File: src/rtl/disp_scan_arbiter.sv
// -----------------------------------------------------------------------------
// disp_scan_arbiter
//
// Purpose:
//   Time-multiplexed scan controller for a 4-digit common-anode 7-segment
//   display, combined with a two-requester ownership arbiter. Ownership can
//   change only at frame boundaries. The winner's value, decimal points and
//   blanking are captured into a snapshot at that boundary, so a frame never
//   shows a mix of old and new data.
//
// Ports:
//   mclk            system clock; all logic is on the rising edge
//   rst             synchronous, active-high reset
//   req0 / req1     level requests for display ownership (req1 has priority)
//   val0 / val1     four hex nibbles; [3:0] is digit 0 (rightmost, an[0])
//   dp0 / dp1       per-digit decimal point, 1 = lit
//   blank0 / blank1 per-digit blank, 1 = anode held off
//   gnt             one-hot current owner {OWN1, OWN0}; 00 = idle
//   frame           one-cycle pulse following each frame-end edge
//   seg             active-low segments, seg[0]=a .. seg[6]=g
//   dp              active-low decimal point
//   an              active-low anodes
//   dbg_state       current arbiter state (IDLE=0, OWN0=1, OWN1=2)
// -----------------------------------------------------------------------------
module disp_scan_arbiter #(
   parameter int PRESCALE = 50000
) (
   input  logic        mclk,
   input  logic        rst,
   input  logic        req0,
   input  logic        req1,
   input  logic [15:0] val0,
   input  logic [15:0] val1,
   input  logic [3:0]  dp0,
   input  logic [3:0]  dp1,
   input  logic [3:0]  blank0,
   input  logic [3:0]  blank1,
   output logic [1:0]  gnt,
   output logic        frame,
   output logic [6:0]  seg,
   output logic        dp,
   output logic [3:0]  an,
   output logic [1:0]  dbg_state
);

   localparam int            PW   = $clog2(PRESCALE);
   localparam logic [PW-1:0] PMAX = PW'(PRESCALE - 1);

   typedef enum logic [1:0] {
      ST_IDLE = 2'd0,
      ST_OWN0 = 2'd1,
      ST_OWN1 = 2'd2
   } state_t;

   logic [PW-1:0] r_pcnt;
   logic [1:0]    r_digit;
   state_t        r_state;
   logic [15:0]   r_snap_val;
   logic [3:0]    r_snap_dp;
   logic [3:0]    r_snap_blank;

   logic          w_tick;
   logic          w_frame_end;
   state_t        w_state_nxt;
   logic [1:0]    w_digit_nxt;
   logic [15:0]   w_val_nxt;
   logic [3:0]    w_dpm_nxt;
   logic [3:0]    w_blank_nxt;
   logic [3:0]    w_nib;
   logic [6:0]    w_seg_hex;
   logic [6:0]    w_seg_nxt;
   logic          w_dp_nxt;
   logic [3:0]    w_an_nxt;

   assign w_tick      = (r_pcnt == PMAX);
   assign w_frame_end = w_tick && (r_digit == 2'd3);
   assign w_digit_nxt = w_frame_end ? 2'd0 : r_digit + 2'd1;
   assign dbg_state   = r_state;

   // Next-state and snapshot selection. Everything holds between frame ends;
   // at a frame end req1 wins over req0, and the winner's inputs are captured.
   always_comb begin
      w_state_nxt = r_state;
      w_val_nxt   = r_snap_val;
      w_dpm_nxt   = r_snap_dp;
      w_blank_nxt = r_snap_blank;
      if (w_frame_end) begin
         if (req1) begin
            w_state_nxt = ST_OWN1;
            w_val_nxt   = val1;
            w_dpm_nxt   = dp1;
            w_blank_nxt = blank1;
         end else if (req0) begin
            w_state_nxt = ST_OWN0;
            w_val_nxt   = val0;
            w_dpm_nxt   = dp0;
            w_blank_nxt = blank0;
         end else begin
            w_state_nxt = ST_IDLE;
         end
      end
   end

   // Decode for the digit about to be shown. Using the next state/snapshot
   // lets digit 0 of a new frame appear on the same edge as the new grant.
   always_comb begin
      w_nib = w_val_nxt[{w_digit_nxt, 2'b00} +: 4];
      case (w_nib)
         4'h0:    w_seg_hex = 7'h40;
         4'h1:    w_seg_hex = 7'h79;
         4'h2:    w_seg_hex = 7'h24;
         4'h3:    w_seg_hex = 7'h30;
         4'h4:    w_seg_hex = 7'h19;
         4'h5:    w_seg_hex = 7'h12;
         4'h6:    w_seg_hex = 7'h02;
         4'h7:    w_seg_hex = 7'h78;
         4'h8:    w_seg_hex = 7'h00;
         4'h9:    w_seg_hex = 7'h10;
         4'hA:    w_seg_hex = 7'h08;
         4'hB:    w_seg_hex = 7'h03;
         4'hC:    w_seg_hex = 7'h46;
         4'hD:    w_seg_hex = 7'h21;
         4'hE:    w_seg_hex = 7'h06;
         default: w_seg_hex = 7'h0E;
      endcase
      w_seg_nxt = 7'h7F;
      w_dp_nxt  = 1'b1;
      w_an_nxt  = 4'b1111;
      if ((w_state_nxt != ST_IDLE) && !w_blank_nxt[w_digit_nxt]) begin
         w_seg_nxt = w_seg_hex;
         w_dp_nxt  = ~w_dpm_nxt[w_digit_nxt];
         w_an_nxt  = ~(4'b0001 << w_digit_nxt);
      end
   end

   always_ff @(posedge mclk) begin
      if (rst) begin
         r_pcnt       <= '0;
         r_digit      <= 2'd0;
         r_state      <= ST_IDLE;
         r_snap_val   <= '0;
         r_snap_dp    <= '0;
         r_snap_blank <= '0;
         gnt          <= 2'b00;
         frame        <= 1'b0;
         seg          <= 7'h7F;
         dp           <= 1'b1;
         an           <= 4'b1111;
      end else begin
         r_pcnt       <= w_tick ? '0 : r_pcnt + PW'(1);
         r_state      <= w_state_nxt;
         r_snap_val   <= w_val_nxt;
         r_snap_dp    <= w_dpm_nxt;
         r_snap_blank <= w_blank_nxt;
         frame        <= w_frame_end;
         gnt          <= {w_state_nxt == ST_OWN1, w_state_nxt == ST_OWN0};
         if (w_tick) begin
            r_digit <= w_digit_nxt;
            seg     <= w_seg_nxt;
            dp      <= w_dp_nxt;
            an      <= w_an_nxt;
         end
      end
   end

endmodule

File: config.mk
export PLATFORM = asap7
export DESIGN_NAME = disp_scan_arbiter
export DESIGN_NICKNAME = d
export VERILOG_FILES = /design/src/rtl/disp_scan_arbiter.sv
export SDC_FILE = /design/constraint.sdc
export NUM_CORES = 1
export LEC_CHECK = 0
export ABC_AREA = 1
export BUFFER_PORTS_ARGS = -buffer_cell BUFx4_ASAP7_75t_R
export CORE_MARGIN = 1.5
export CORE_UTILIZATION = 45
export CORNER = BC
export CTS_CLUSTER_SIZE = 40
export DETAILED_ROUTE_END_ITERATION = 6
export PLACE_DENSITY = 0.75
export SLEW_MARGIN = 20
export SYNTH_ARGS = -nofsm -noshare
export SYNTH_HDL_FRONTEND = slang
export SYNTH_SLANG_ARGS = --single-unit
File: constraint.sdc
# times in ps, capacitances in fF
create_clock -name mclk -period 255 [get_ports mclk]
set_input_delay 12.75 -clock mclk [delete_from_list [all_inputs] [get_ports mclk]]
set_output_delay 12.75 -clock mclk [all_outputs]
set_load 1 [all_outputs]
* After elaboration in Yosys (flattened, before gate mapping)
Memories as Yosys holds them, arrays and structs flattened.
Index checks and enable logic that the tools add are counted.
** Cells by class
- Shift-type cells :: 2
- Bitwise logic cells :: 2
- Equal/unequal tests :: 4
- Add/sub/neg operators :: 2
- Reductions and logical operators :: 5
- Mux-type cells :: 20
- $lt $le $gt $ge :: 1
** Operators by type and width (count)
- $mux 16 :: 3
- $mux 4 :: 7
- $add 16x1->16 const B :: 1
- $eq 16x16->1 const B :: 1
- $shiftx 16x5->4 :: 1
- $mux 7 :: 1
- $mux 2 :: 3
- $bmux 1 s2 :: 2
- $eq 2x2->1 const B :: 2
- $mux 1 :: 4
- $not 4->4 :: 1
- $shl 1x2->4 const A :: 1
- $lt 2x3->1 const B :: 1
- $add 2x1->2 const B :: 1
- $eq 2x1->1 const B :: 1
- $logic_and 1x1->1 :: 2
- $reduce_bool 2->1 :: 1
- $reduce_or 2->1 :: 1
- $logic_not 1->1 :: 1
- $not 1->1 :: 1
** Storage, ports and cells
- Word-level logic and storage cells :: 48
- Register bits after elaboration :: 59
- Memory bits (read-only) :: 112
- Output and inout port bits :: 17
- Memories :: 1
- Input bits :: 52
** Memories
- (name not given) :: depth 16, width 7, rd ports 1, clocked after memory_dff 0, wr ports 0, line 108 : case (w_nib)

* Logic depth before layout (Yosys ltp)
Gate-level depths: netlist of run 1.
- Depth after elaboration :: 8
- Depth in mapped cells :: 13
- Gate-level depth less buffers :: 12

* Worst setup path before layout of run 1
OpenSTA, ideal clock, no wires.
- Path kind :: register -> register
- Start point :: register r_digit[0]
- End point :: register seg[2]
- Stages on the path, launching flop included :: 12
- Arrival :: 236.4 ps
- Library setup time :: 15.1 ps
- Period minus slack after synthesis :: 251.5 ps
- Path slack :: 3.5 ps
- Buffers on the path :: 1
- Data required time :: 239.9 ps
- Cells stage by stage :: DFFHQNx1 INVx3 NAND2x2 NOR2x2 NAND2x2 BUFx6f OAI21x1 OAI21x1 NOR2x2 NAND3x2 NOR2x2 AOI21x1
** On the way
- Cells in the longest elaborated chain, start to end :: 8
- Elaborated cells between the ends (all ways) :: 15
- Classes of those cells :: add/sub: 1; eq/ne: 1; shift: 1; mux: 7; reduce/logical: 4; memory: 1
** RTL lines
- from (decl) :: line 56 : logic [1:0] r_digit;
- from (signal assigned) :: line 158 : r_digit <= w_digit_nxt;
- branches (longest 7 deep; another with $mem_v2 16x7)
- $mux 7 (*) :: line 129 : if ((w_state_nxt != ST_IDLE) && !w_blank_nxt[w_digit_nxt]) begin
- to (signal assigned) :: line 159 : seg <= w_seg_nxt;
- to (decl) :: line 40 : output logic [6:0] seg,
Every way passes the cells marked *. The select of a mux whose other input is x is not followed.
A chain may end at the register's enable or synchronous reset.

* Worst setup path after layout of run 1
- Start point :: register r_pcnt[1]
- End point :: register seg[2]
** On the way
- Cells in the longest elaborated chain, start to end :: 8
- Elaborated cells between the ends (all ways) :: 14
- Classes of those cells :: eq/ne: 1; shift: 1; mux: 7; reduce/logical: 4; memory: 1
** RTL lines
- from (decl) :: line 55 : logic [PW-1:0] r_pcnt;
- from (signal assigned) :: line 150 : r_pcnt <= w_tick ? '0 : r_pcnt + PW'(1);
- $eq 16x16->1 (*) :: line 75 : assign w_tick = (r_pcnt == PMAX);
- branches (longest 7 deep; another with $mem_v2 16x7)
Marks and branches as above.

==> reports/results.tsv, run 1 <==
metric	value	unit
status	finished clean	
ys_seq_area_share	30.39	%
finalCriticalPeriod	247.3	ps
setup_viol	0	
grt_use_total	6.705	%
routabilityCongestion	0.5253	
max-clock-path-buffers	2	
syn_inst	494	
place_ws	1.875	ps
vias	4085	
p_leak	48.09	nW
die_h	14.22	um
grt_max_degree	31	
mappedNetlistArea	56.61	um2
crit_type	flop to flop	
viasPerCell	6.124	
cts_sinks	59	
cts.reportedPaths.clkPinSlew	16	ps
p_per_area	11330	nW/um2
synth_seq_cells	59	
initialDrtViolationCount	111	
rsz0062_at_grt	true	
diodes	0	
post-route-period-util	97.00	%
nFillCells	647	
grt_pass1_wl	1.776	mm
area_growth	22.20	%
fmax	4043	MHz
yosysWarningCount	1	
syn_area_per_cell	0.1146	um2
r2r_cells	11	
final_area	69.18	um2
maxCapViolCount	0	
rr_endpoint	seg[2]$_SDFFE_PP1P_	
cp_max_fo	5	
ys_top_cells_by_area	DFFHQNx1 30%, NOR2x1 11%, NAND2x1 7.7%	
firstDrtPassIters	3	
die_w	14.22	um
cts.htree.levels	3	
r2r_setup_slack	8	ps
startpoint_type	flop	
cp-startpoint	r_pcnt[1]$_SDFF_PP0_	
first_global_vias	3968	
skew	2.957	ps
rows	41	
cts_tree	done	
hold_violations	0	
yosysUniqueCellTypes	30	
arrival	285	ps
endpoint	seg[2]$_SDFFE_PP1P_	
slew_violations	0	
cts_made_buffers	9	
cp.required	292	ps
wl_per_cell	1.610	um
initial_core_util	45.75	%
reg2reg_from	r_pcnt[1]$_SDFF_PP0_	
cts_root_buf	BUFx4	
fin_nets	632	
m4_length	86	um
drcViolationCount	0	
ios	69	
wl_m3	519	um
core-area	123.7	um2
vdd_drop_max	6996	uV
layout-drive-gt1-share	34.53	%
relSlewSlack	70.92	%
wl_m2	434	um
fin_setup_tns	0	ps
wirelength	1.074	mm
crit_path_end_kind	flop	
io_buffers	68	
tightest_slew	93.07	ps
place_area	66.22	um2
dieArea	202.1	um2
clock_latency	46	ps
synth_top_area_share	30.39	%
syn_nets	546	
setup_slack	7.653	ps
dp_hpwl	876.6	um
utilization	55.91	%
holdCritPathClass	input pin to flop	
synth_largest_area_cell	DFFHQNx1	
postRouteAntennaNets	0	
holdWs	9.345	ps
overflow	0	
## area by class of cell
cell class / count / area (um2) / share of cell area (%)
clock buffers: 13 / 1.939 / 2.803
clock inverters: 3 / 0.2770 / 0.4004
inverters: 70 / 3.251 / 4.700
repair buffers: 96 / 9.492 / 13.72
flip-flops and latches: 59 / 17.20 / 24.87
well taps: 82 / 2.391 / 3.456
multi-input cells: 344 / 34.63 / 50.05
## metrics by stage
stage / total power, mW / cells
CTS: 0.7866 / 665
floorplan: 0.4142 / 494
global route: 0.8021 / 667
global placement: 0.4465 / 646
finish: 0.7841 / 667
detailed placement: 0.4470 / 646
## timing repair
| item | 4_1_cts | 5_1_grt |
|---|---|---|
| setup buffers | 0 | 2 |
| endpoints found under the setup margin | 0 | 14 |
| hold buffers | 3 | 0 |
| gates resized for setup | 0 | 4 |
| hold endpoints to repair | 5 | 0 |
## state kept, by name, summed over array words and instances, names as in the netlist, 2 cells and up
| name | cells |
|---|---|
| dbg_state | 2 |
| r_snap_blank | 4 |
| seg | 7 |
| r_snap_dp | 4 |
| r_snap_val | 16 |
| an | 4 |
| r_digit | 2 |
| gnt | 2 |
| r_pcnt | 16 |
## how the worst min path moves through the flow
stage          startpoint                  endpoint  cells past startpoint
2_1_floorplan         rst  r_snap_val[2]$_SDFF_PP0_                      2
3_3_place_gp          rst  r_snap_val[2]$_SDFF_PP0_                      2
3_5_place_dp          rst  r_snap_val[2]$_SDFF_PP0_                      2
4_1_cts              req1   dbg_state[1]$_SDFF_PP0_                      4
5_1_grt               rst  r_snap_val[2]$_SDFF_PP0_                      4
6_report             req1   dbg_state[1]$_SDFF_PP0_                      4
## cell usage in the layout, fill, tap and decap left out
cell and count:
AND2x2 45, AND3x1 30, AO21x1 45, AOI21x1 29, AOI221x1 1, AOI22x1 4, BUFx12 2, BUFx2 3
BUFx24 1, BUFx3 22, BUFx4 77, BUFx4f 2, BUFx6f 2, DFFHQNx1 59, INVx1 64, INVx2 2
INVx3 2, INVx4 3, INVx5 2, NAND2x1 50, NAND2x2 5, NAND3x1 9, NAND3x2 3, NOR2x1 67
NOR2x2 9, NOR3x1 2, OA211x2 11, OA21x2 9, OA22x2 1, OAI21x1 18, OAI22x1 1, OR2x2 1
OR3x1 3, OR4x1 1
## critical path, cell delays in order, from the launching register on
cell and delay [ps]:
DFFHQNx1 47, NOR2x2 13, NAND2x2 17, NOR3x1 26, BUFx6f 20, NAND3x1 14, NAND2x1 13, OAI21x1 12
NOR2x1 17, BUFx3 20, OR4x1 29, AOI21x1 9
## power breakdown
group / switching (mW) / total, mW / leakage (nW) / internal (mW)
registers: 0.00138 / 0.350 / 9.23 / 0.349
clock network: 0.143 / 0.349 / 1.90 / 0.206
logic: 0.0361 / 0.0847 / 37.0 / 0.0485
## metal layers
| layer | part of all wire (%) | track usage [%] | vias up |
|---|---|---|---|
| M6 | 0 | 0 | 0 |
| M7 | 0 | 0 | - |
| M2 | 40 | 15.24 | 2131 |
| M4 | 8.0 | 2.653 | 33 |
| M3 | 48 | 13.11 | 171 |
| M5 | 3.1 | 1.736 | 0 |
| M1 | - | - | 1750 |
## synth_stat cells
cell / n
NOR2x2: 8
OA211x2: 11
AOI21x1: 29
OA21x2: 9
OAI22x1: 1
NAND2x2: 5
NOR3x1: 2
BUFx3: 1
BUFx6f: 2
OR3x1: 3
OR4x1: 1
OA22x2: 1
OAI21x1: 18
INVx3: 1
NOR2x1: 68
BUFx4f: 1
INVx1: 65
DFFHQNx1: 59
AOI221x1: 1
NAND2x1: 50
AO21x1: 45
INVx2: 1
AOI22x1: 4
INVx4: 3
NAND3x1: 10
OR2x2: 1
BUFx2: 17
AND2x2: 45
NAND3x2: 2
AND3x1: 30
## kinds of logic (layout without fill, tap and decap cells)
logic type	count (synthesis)	in the layout	share of synthesized area (%)
DFF	59	59	30.39
AOI/OAI and AO/OA	119	119	22.43
buffers and inverters	91	182	8.782
and+or+nand+nor	225	225	38.40
(Power assumes the default switching activity.)
==> run 2: changes to the inputs <==
--- a/config.mk
+++ b/config.mk
@@ -8,11 +8,11 @@
 export ABC_AREA = 1
 export BUFFER_PORTS_ARGS = -buffer_cell BUFx4_ASAP7_75t_R
 export CORE_MARGIN = 1.5
-export CORE_UTILIZATION = 45
+export CORE_UTILIZATION = 50
 export CORNER = BC
 export CTS_CLUSTER_SIZE = 40
 export DETAILED_ROUTE_END_ITERATION = 6
-export PLACE_DENSITY = 0.75
+export PLACE_DENSITY = 0.78
 export SLEW_MARGIN = 20
 export SYNTH_ARGS = -nofsm -noshare
 export SYNTH_HDL_FRONTEND = slang
==> constraint.sdc (replaced) <==
# times in ps, capacitances in fF
create_clock -name mclk -period 246 [get_ports mclk]
set_input_delay 12.3 -clock mclk [delete_from_list [all_inputs] [get_ports mclk]]
set_output_delay 12.3 -clock mclk [all_outputs]
set_load 1 [all_outputs]
==> run 2 against run 1 <==
Via count is 3.5% higher; die area is 7.9% lower; sequential share of layout area is 1.0 points lower; final area is 4.2% higher; critical path depth stayed put; global-route usage is 0.76 points higher; clock-buffer cell count is 1 higher; maximum frequency is 2.9% higher.
==> reports/results.tsv, run 2 (synthesis results as in run 1) <==
metric	value	unit
dieArea	186.1	um2
arrival	277	ps
finalCriticalPeriod	240.3	ps
p_leak	52.59	nW
io_buffers	68	
path_cells	NOR2x2, NAND2x2, NOR3x2, BUFx3, NAND3x1, NAND2x1, OAI21x1, NOR2x2, BUFx6f, OR4x1, AOI21x1	
largestRegisters	r_pcnt (16), r_snap_val (16), seg (7)	
clock_latency	47	ps
vdd_drop_max	6319	uV
hold_depth	4	
utilization	66.37	%
layout_commonest_cell	BUFx4	
skew	4.347	ps
pwr-share-comb	11.8	%
first_global_vias	4141	
rr_endpoint	seg[2]$_SDFFE_PP1P_	
slowest_stage	DFFHQNx1	
clockPowerShare	40.4	%
wirelength	1.115	mm
cp_common_cell	NOR2x2	
overflow	0	
cts_root_buf	BUFx2	
ios	69	
startpoint_type	flop	
r2r_cells	11	
cts.htree.levels	3	
grt_pass1_wl	1.808	mm
holdPathEnd	r_snap_val[2]$_SDFF_PP0_	
vias	4228	
multi_input_area	35.28	um2
pwr-share-seq	47.8	%
diodes	0	
final_cell_count_no_fill	692	
holdCritStartpoint	rst	
dpl.cell_count	650	
p_per_area	10470	nW/um2
nFillCells	586	
post-route-period-util	97.68	%
holdCritPathClass	input pin to flop	
rows	38	
place_ws	-1.397	ps
setup_slack	5.706	ps
hold_violations	0	
relSlewSlack	72.50	%
die_h	13.64	um
grt_use_total	7.470	%
wl_per_cell	1.611	um
r2r_setup_slack	6	ps
cts_made_buffers	9	
power	754.9	uW
setup_viol	0	
crit_path_end_kind	flop	
layout-drive-gt1-share	38.80	%
maxCapViolCount	0	
tightest_slew	88.01	ps
fmax	4162	MHz
die_w	13.64	um
p_int	577.6	uW
switching_share	23.48	%
cts_sinks	59	
reg2reg_from	r_pcnt[0]$_SDFF_PP0_	
area_growth	27.30	%
critPathMaxStageDelay	47	ps
slew_violations	0	
core-area	108.6	um2
grt_max_degree	33	
status	finished clean	
routabilityCongestion	0.5715	
firstDrtPassIters	3	
rsz0062_at_grt	true	
viasPerCell	6.110	
final_cell_mix	68 x BUFx4, 66 x NOR2x1, 63 x INVx1, 59 x DFFHQNx1	
max-clock-path-buffers	2	
cp_top_family	simple AND/OR/NAND/NOR gates	
dp_hpwl	888.1	um
seq_area	17.20	um2
holdWs	9.116	ps
postRouteAntennaNets	0	
p_sw	177.2	uW
cp.required	282	ps
cts_tree	done	
crit_type	flop to flop	
cp_max_fo	5	
initialDrtViolationCount	68	
drcViolationCount	0	
initial_core_util	52.13	%
cts.reportedPaths.clkPinSlew	23	ps
path_buf_inv	2	
fin_nets	663	
-- run 2: cell types whose count changed in the layout (fill, tap and decap cells not counted), moves of 2 or more --
cell,before,now
NAND3x2,3,5
BUFx3,22,49
NAND2x2,5,7
BUFx12,2,4
INVx5,2,0
BUFx4,77,68
BUFx2,3,13
NAND3x1,9,7
BUFx6f,2,5
-- run 2: stage by stage --
step	instance area, um2	setup TNS, ps
2_1_floorplan	56.75	-29.55
5_1_grt	72.07	-15.35
3_3_place_gp	67.29	0
4_1_cts	69.66	0
3_5_place_dp	67.29	-3.874
6_report	72.07	0
-- run 2: what timing repair did --
action / in CTS / in global routing
gates resized for setup: 0 / 10
hold endpoints to repair: 5 / 0
setup endpoints to repair: 4 / 12
pin swaps: 1 / 15
cloned: 0 / 1
hold buffers: 3 / 0
setup buffers: 4 / 18
-- run 2: cell type report --
class	instances	share of cell area, %
tap	76	3.075
clock buffer	14	2.306
inverter	70	4.532
multi-input combinational	345	48.96
clock inverter	2	0.2023
sequential	59	23.87
timing repair buffer	126	17.05
-- run 2: per-layer routing --
layer  wire length (um)  share of wire [%]  vias up  GRT usage, %
M5                   62                5.6        0         3.292
M6                    0                  0        0             0
M2                  430                 39     2188         16.08
M1                    -                  -     1810             -
M3                  537                 48      181         14.56
M7                    0                  0        -             0
M4                   85                7.6       49         2.599
-- run 2: power groups by stage --
stage          combinational [mW]  sequential (mW)  clock, mW
2_1_floorplan              0.0528            0.377          0
3_3_place_gp               0.0858            0.376          0
3_5_place_dp               0.0867            0.376          0
4_1_cts                    0.0887            0.361      0.308
5_1_grt                    0.0926            0.361      0.320
6_report                   0.0888            0.361      0.305
-- run 2: worst register-to-register path, stage by stage (launching register included) --
cell	delay (ps)
DFFHQNx1	47
NOR2x2	14
NAND2x2	17
NOR3x2	19
BUFx3	21
NAND3x1	17
NAND2x1	12
OAI21x1	14
NOR2x2	16
BUFx6f	18
OR4x1	26
AOI21x1	9
-- run 2: worst max path at each step --
stage | from | endpoint | depth (start not counted)
2_1_floorplan | r_pcnt[11]$_SDFF_PP0_ | seg[0]$_SDFFE_PP1P_ | 12
3_3_place_gp | r_pcnt[1]$_SDFF_PP0_ | seg[6]$_SDFFE_PP1P_ | 12
3_5_place_dp | r_pcnt[1]$_SDFF_PP0_ | seg[2]$_SDFFE_PP1P_ | 12
4_1_cts | r_pcnt[0]$_SDFF_PP0_ | seg[6]$_SDFFE_PP1P_ | 12
5_1_grt | r_pcnt[12]$_SDFF_PP0_ | seg[2]$_SDFFE_PP1P_ | 12
6_report | r_pcnt[0]$_SDFF_PP0_ | seg[2]$_SDFFE_PP1P_ | 11
==> run 3: changes to the inputs <==
--- a/config.mk
+++ b/config.mk
@@ -10,10 +10,11 @@
 export CORE_MARGIN = 1.5
 export CORE_UTILIZATION = 50
 export CORNER = BC
+export CTS_BUF_LIST = BUFx8_ASAP7_75t_R
 export CTS_CLUSTER_SIZE = 40
 export DETAILED_ROUTE_END_ITERATION = 6
 export PLACE_DENSITY = 0.78
-export SLEW_MARGIN = 20
+export SLEW_MARGIN = 5
 export SYNTH_ARGS = -nofsm -noshare
 export SYNTH_HDL_FRONTEND = slang
 export SYNTH_SLANG_ARGS = --single-unit
==> run 3 against run 2 <==
Wire length shrank 0.45%; total power grew 2.4%; non-clock buffer count shrank 8; cell count shrank 1.3%; global-route usage shrank 0.057 points; sequential share of layout area grew 0.29 points; combinational power shrank 0.8%; highest routed layer unchanged.
==> reports/results.tsv, run 3 (synthesis results as in run 1) <==
metric	value	unit
crit_type	flop to flop	
slowest_stage	DFFHQNx1	
final_cell_mix	68 x BUFx4, 66 x NOR2x1, 64 x INVx1, 59 x DFFHQNx1, 48 x NAND2x1	
cts_root_buf	BUFx8	
finalCriticalPeriod	240.6	ps
dieArea	186.1	um2
setup_viol	0	
dpl.cell_count	650	
ios	69	
skew	2.766	ps
status	finished clean	
cts.htree.levels	3	
grt_pass1_wl	1.788	mm
p_per_area	10860	nW/um2
nFillCells	583	
arrival	271	ps
hold_violations	0	
fin_nets	654	
diodes	0	
final_cell_count_no_fill	683	
slew_violations	0	
wl_per_cell	1.625	um
postRouteAntennaNets	0	
core-area	108.6	um2
firstDrtPassIters	3	
drcViolationCount	0	
fmax	4156	MHz
maxCapViolCount	0	
largestRegisters	r_pcnt (16), r_snap_val (16), seg (7)	
cp_max_fo	3	
clock_latency	41	ps
relSlewSlack	70.52	%
critPathMaxStageDelay	44	ps
area_growth	25.75	%
cts_made_buffers	9	
initial_core_util	52.13	%
post-route-period-util	97.81	%
die_w	13.64	um
tightest_slew	94.32	ps
startpoint_type	flop	
grt_use_total	7.412	%
wirelength	1.110	mm
p_leak	51.46	nW
seq_area	17.20	um2
layout_commonest_cell	BUFx4	
layout-drive-gt1-share	37.56	%
rows	38	
holdCritStartpoint	rst	
place_ws	-1.397	ps
path_cells	NOR2x1, NAND2x1, NOR2x2, BUFx3, NAND3x1, NAND2x1, OAI21x1, NOR2x1, BUFx3, OR4x1, AOI21x1	
cts_sinks	59	
cp.required	277	ps
grt_max_degree	33	
cp_top_family	simple AND/OR/NAND/NOR gates	
die_h	13.64	um
io_buffers	68	
overflow	0	
setup_slack	5.376	ps
vdd_drop_max	5073	uV
dp_hpwl	888.1	um
first_global_vias	4111	
viasPerCell	6.165	
holdCritPathClass	input pin to flop	
max-clock-path-buffers	2	
path_buf_inv	2	
routabilityCongestion	0.5715	
cts_tree	done	
vias	4211	
initialDrtViolationCount	73	
crit_path_end_kind	flop	
reg2reg_from	r_pcnt[8]$_SDFF_PP0_	
cp-startpoint	r_pcnt[8]$_SDFF_PP0_	
cts.reportedPaths.clkPinSlew	12	ps
multi_input_area	34.93	um2
## run 3: routing by layer
layer / vias to the layer above / part of all wire, % / wire [um] / track usage (%)
M7: - / 0 / 0 / 0
M2: 2187 / 38 / 419 / 15.80
M1: 1793 / - / - / -
M4: 44 / 7.9 / 88 / 2.858
M6: 0 / 0 / 0 / 0
M3: 187 / 49 / 541 / 14.38
M5: 0 / 5.4 / 60 / 3.247
## run 3: area by class of cell
cell class              count  area share [%]
clock buffers               9           2.212
clock inverters             7          0.5939
inverters                  70           4.587
multi-input cells         344           49.07
flip-flops and latches     59           24.17
well taps                  76           3.113
repair buffers            118           16.26
## run 3: per-stage QoR
stage | utilization (%) | cell area (um2) | hold WS, ps | TNS (ps) | power [mW]
2_1_floorplan | - | 56.75 | 26.26 | -29.55 | 0.4294
3_3_place_gp | 61.96 | 67.29 | 30.52 | 0 | 0.4620
3_5_place_dp | 61.96 | 67.29 | 30.69 | -3.874 | 0.4630
4_1_cts | 63.94 | 69.43 | 0.06107 | 0 | 0.7753
5_1_grt | 65.56 | 71.19 | 0.2105 | -8.156 | 0.7914
6_report | 65.56 | 71.19 | 1.567 | 0 | 0.7733
## run 3: power by group
part	total [mW]	internal (mW)	switching [mW]
logic	0.0881	0.0506	0.0374
registers	0.365	0.364	0.00137
clock network	0.320	0.175	0.145
## run 3: timing repair
| action | in CTS | in global routing |
|---|---|---|
| hold buffers | 2 | 0 |
| setup buffers | 0 | 15 |
| endpoints found under the hold margin | 4 | 0 |
| endpoints found under the setup margin | 0 | 12 |
| resized for setup | 0 | 7 |
## run 3: tightest hold or removal path: stages
cell and delay (ps):
BUFx2 10, BUFx4 20, NOR2x1 9
## run 3: path summary, 6_finish.rpt
kind / end / slack (ps) / depth (start not counted)
setup / recovery: seg[2]$_SDFFE_PP1P_ / 5 / 11
setup reg to reg: seg[2]$_SDFFE_PP1P_ / 5 / 11
hold / removal: r_snap_blank[0]$_SDFF_PP0_ / 2 / 3
hold reg to reg: an[1]$_SDFFE_PP1P_ / 37 / 1
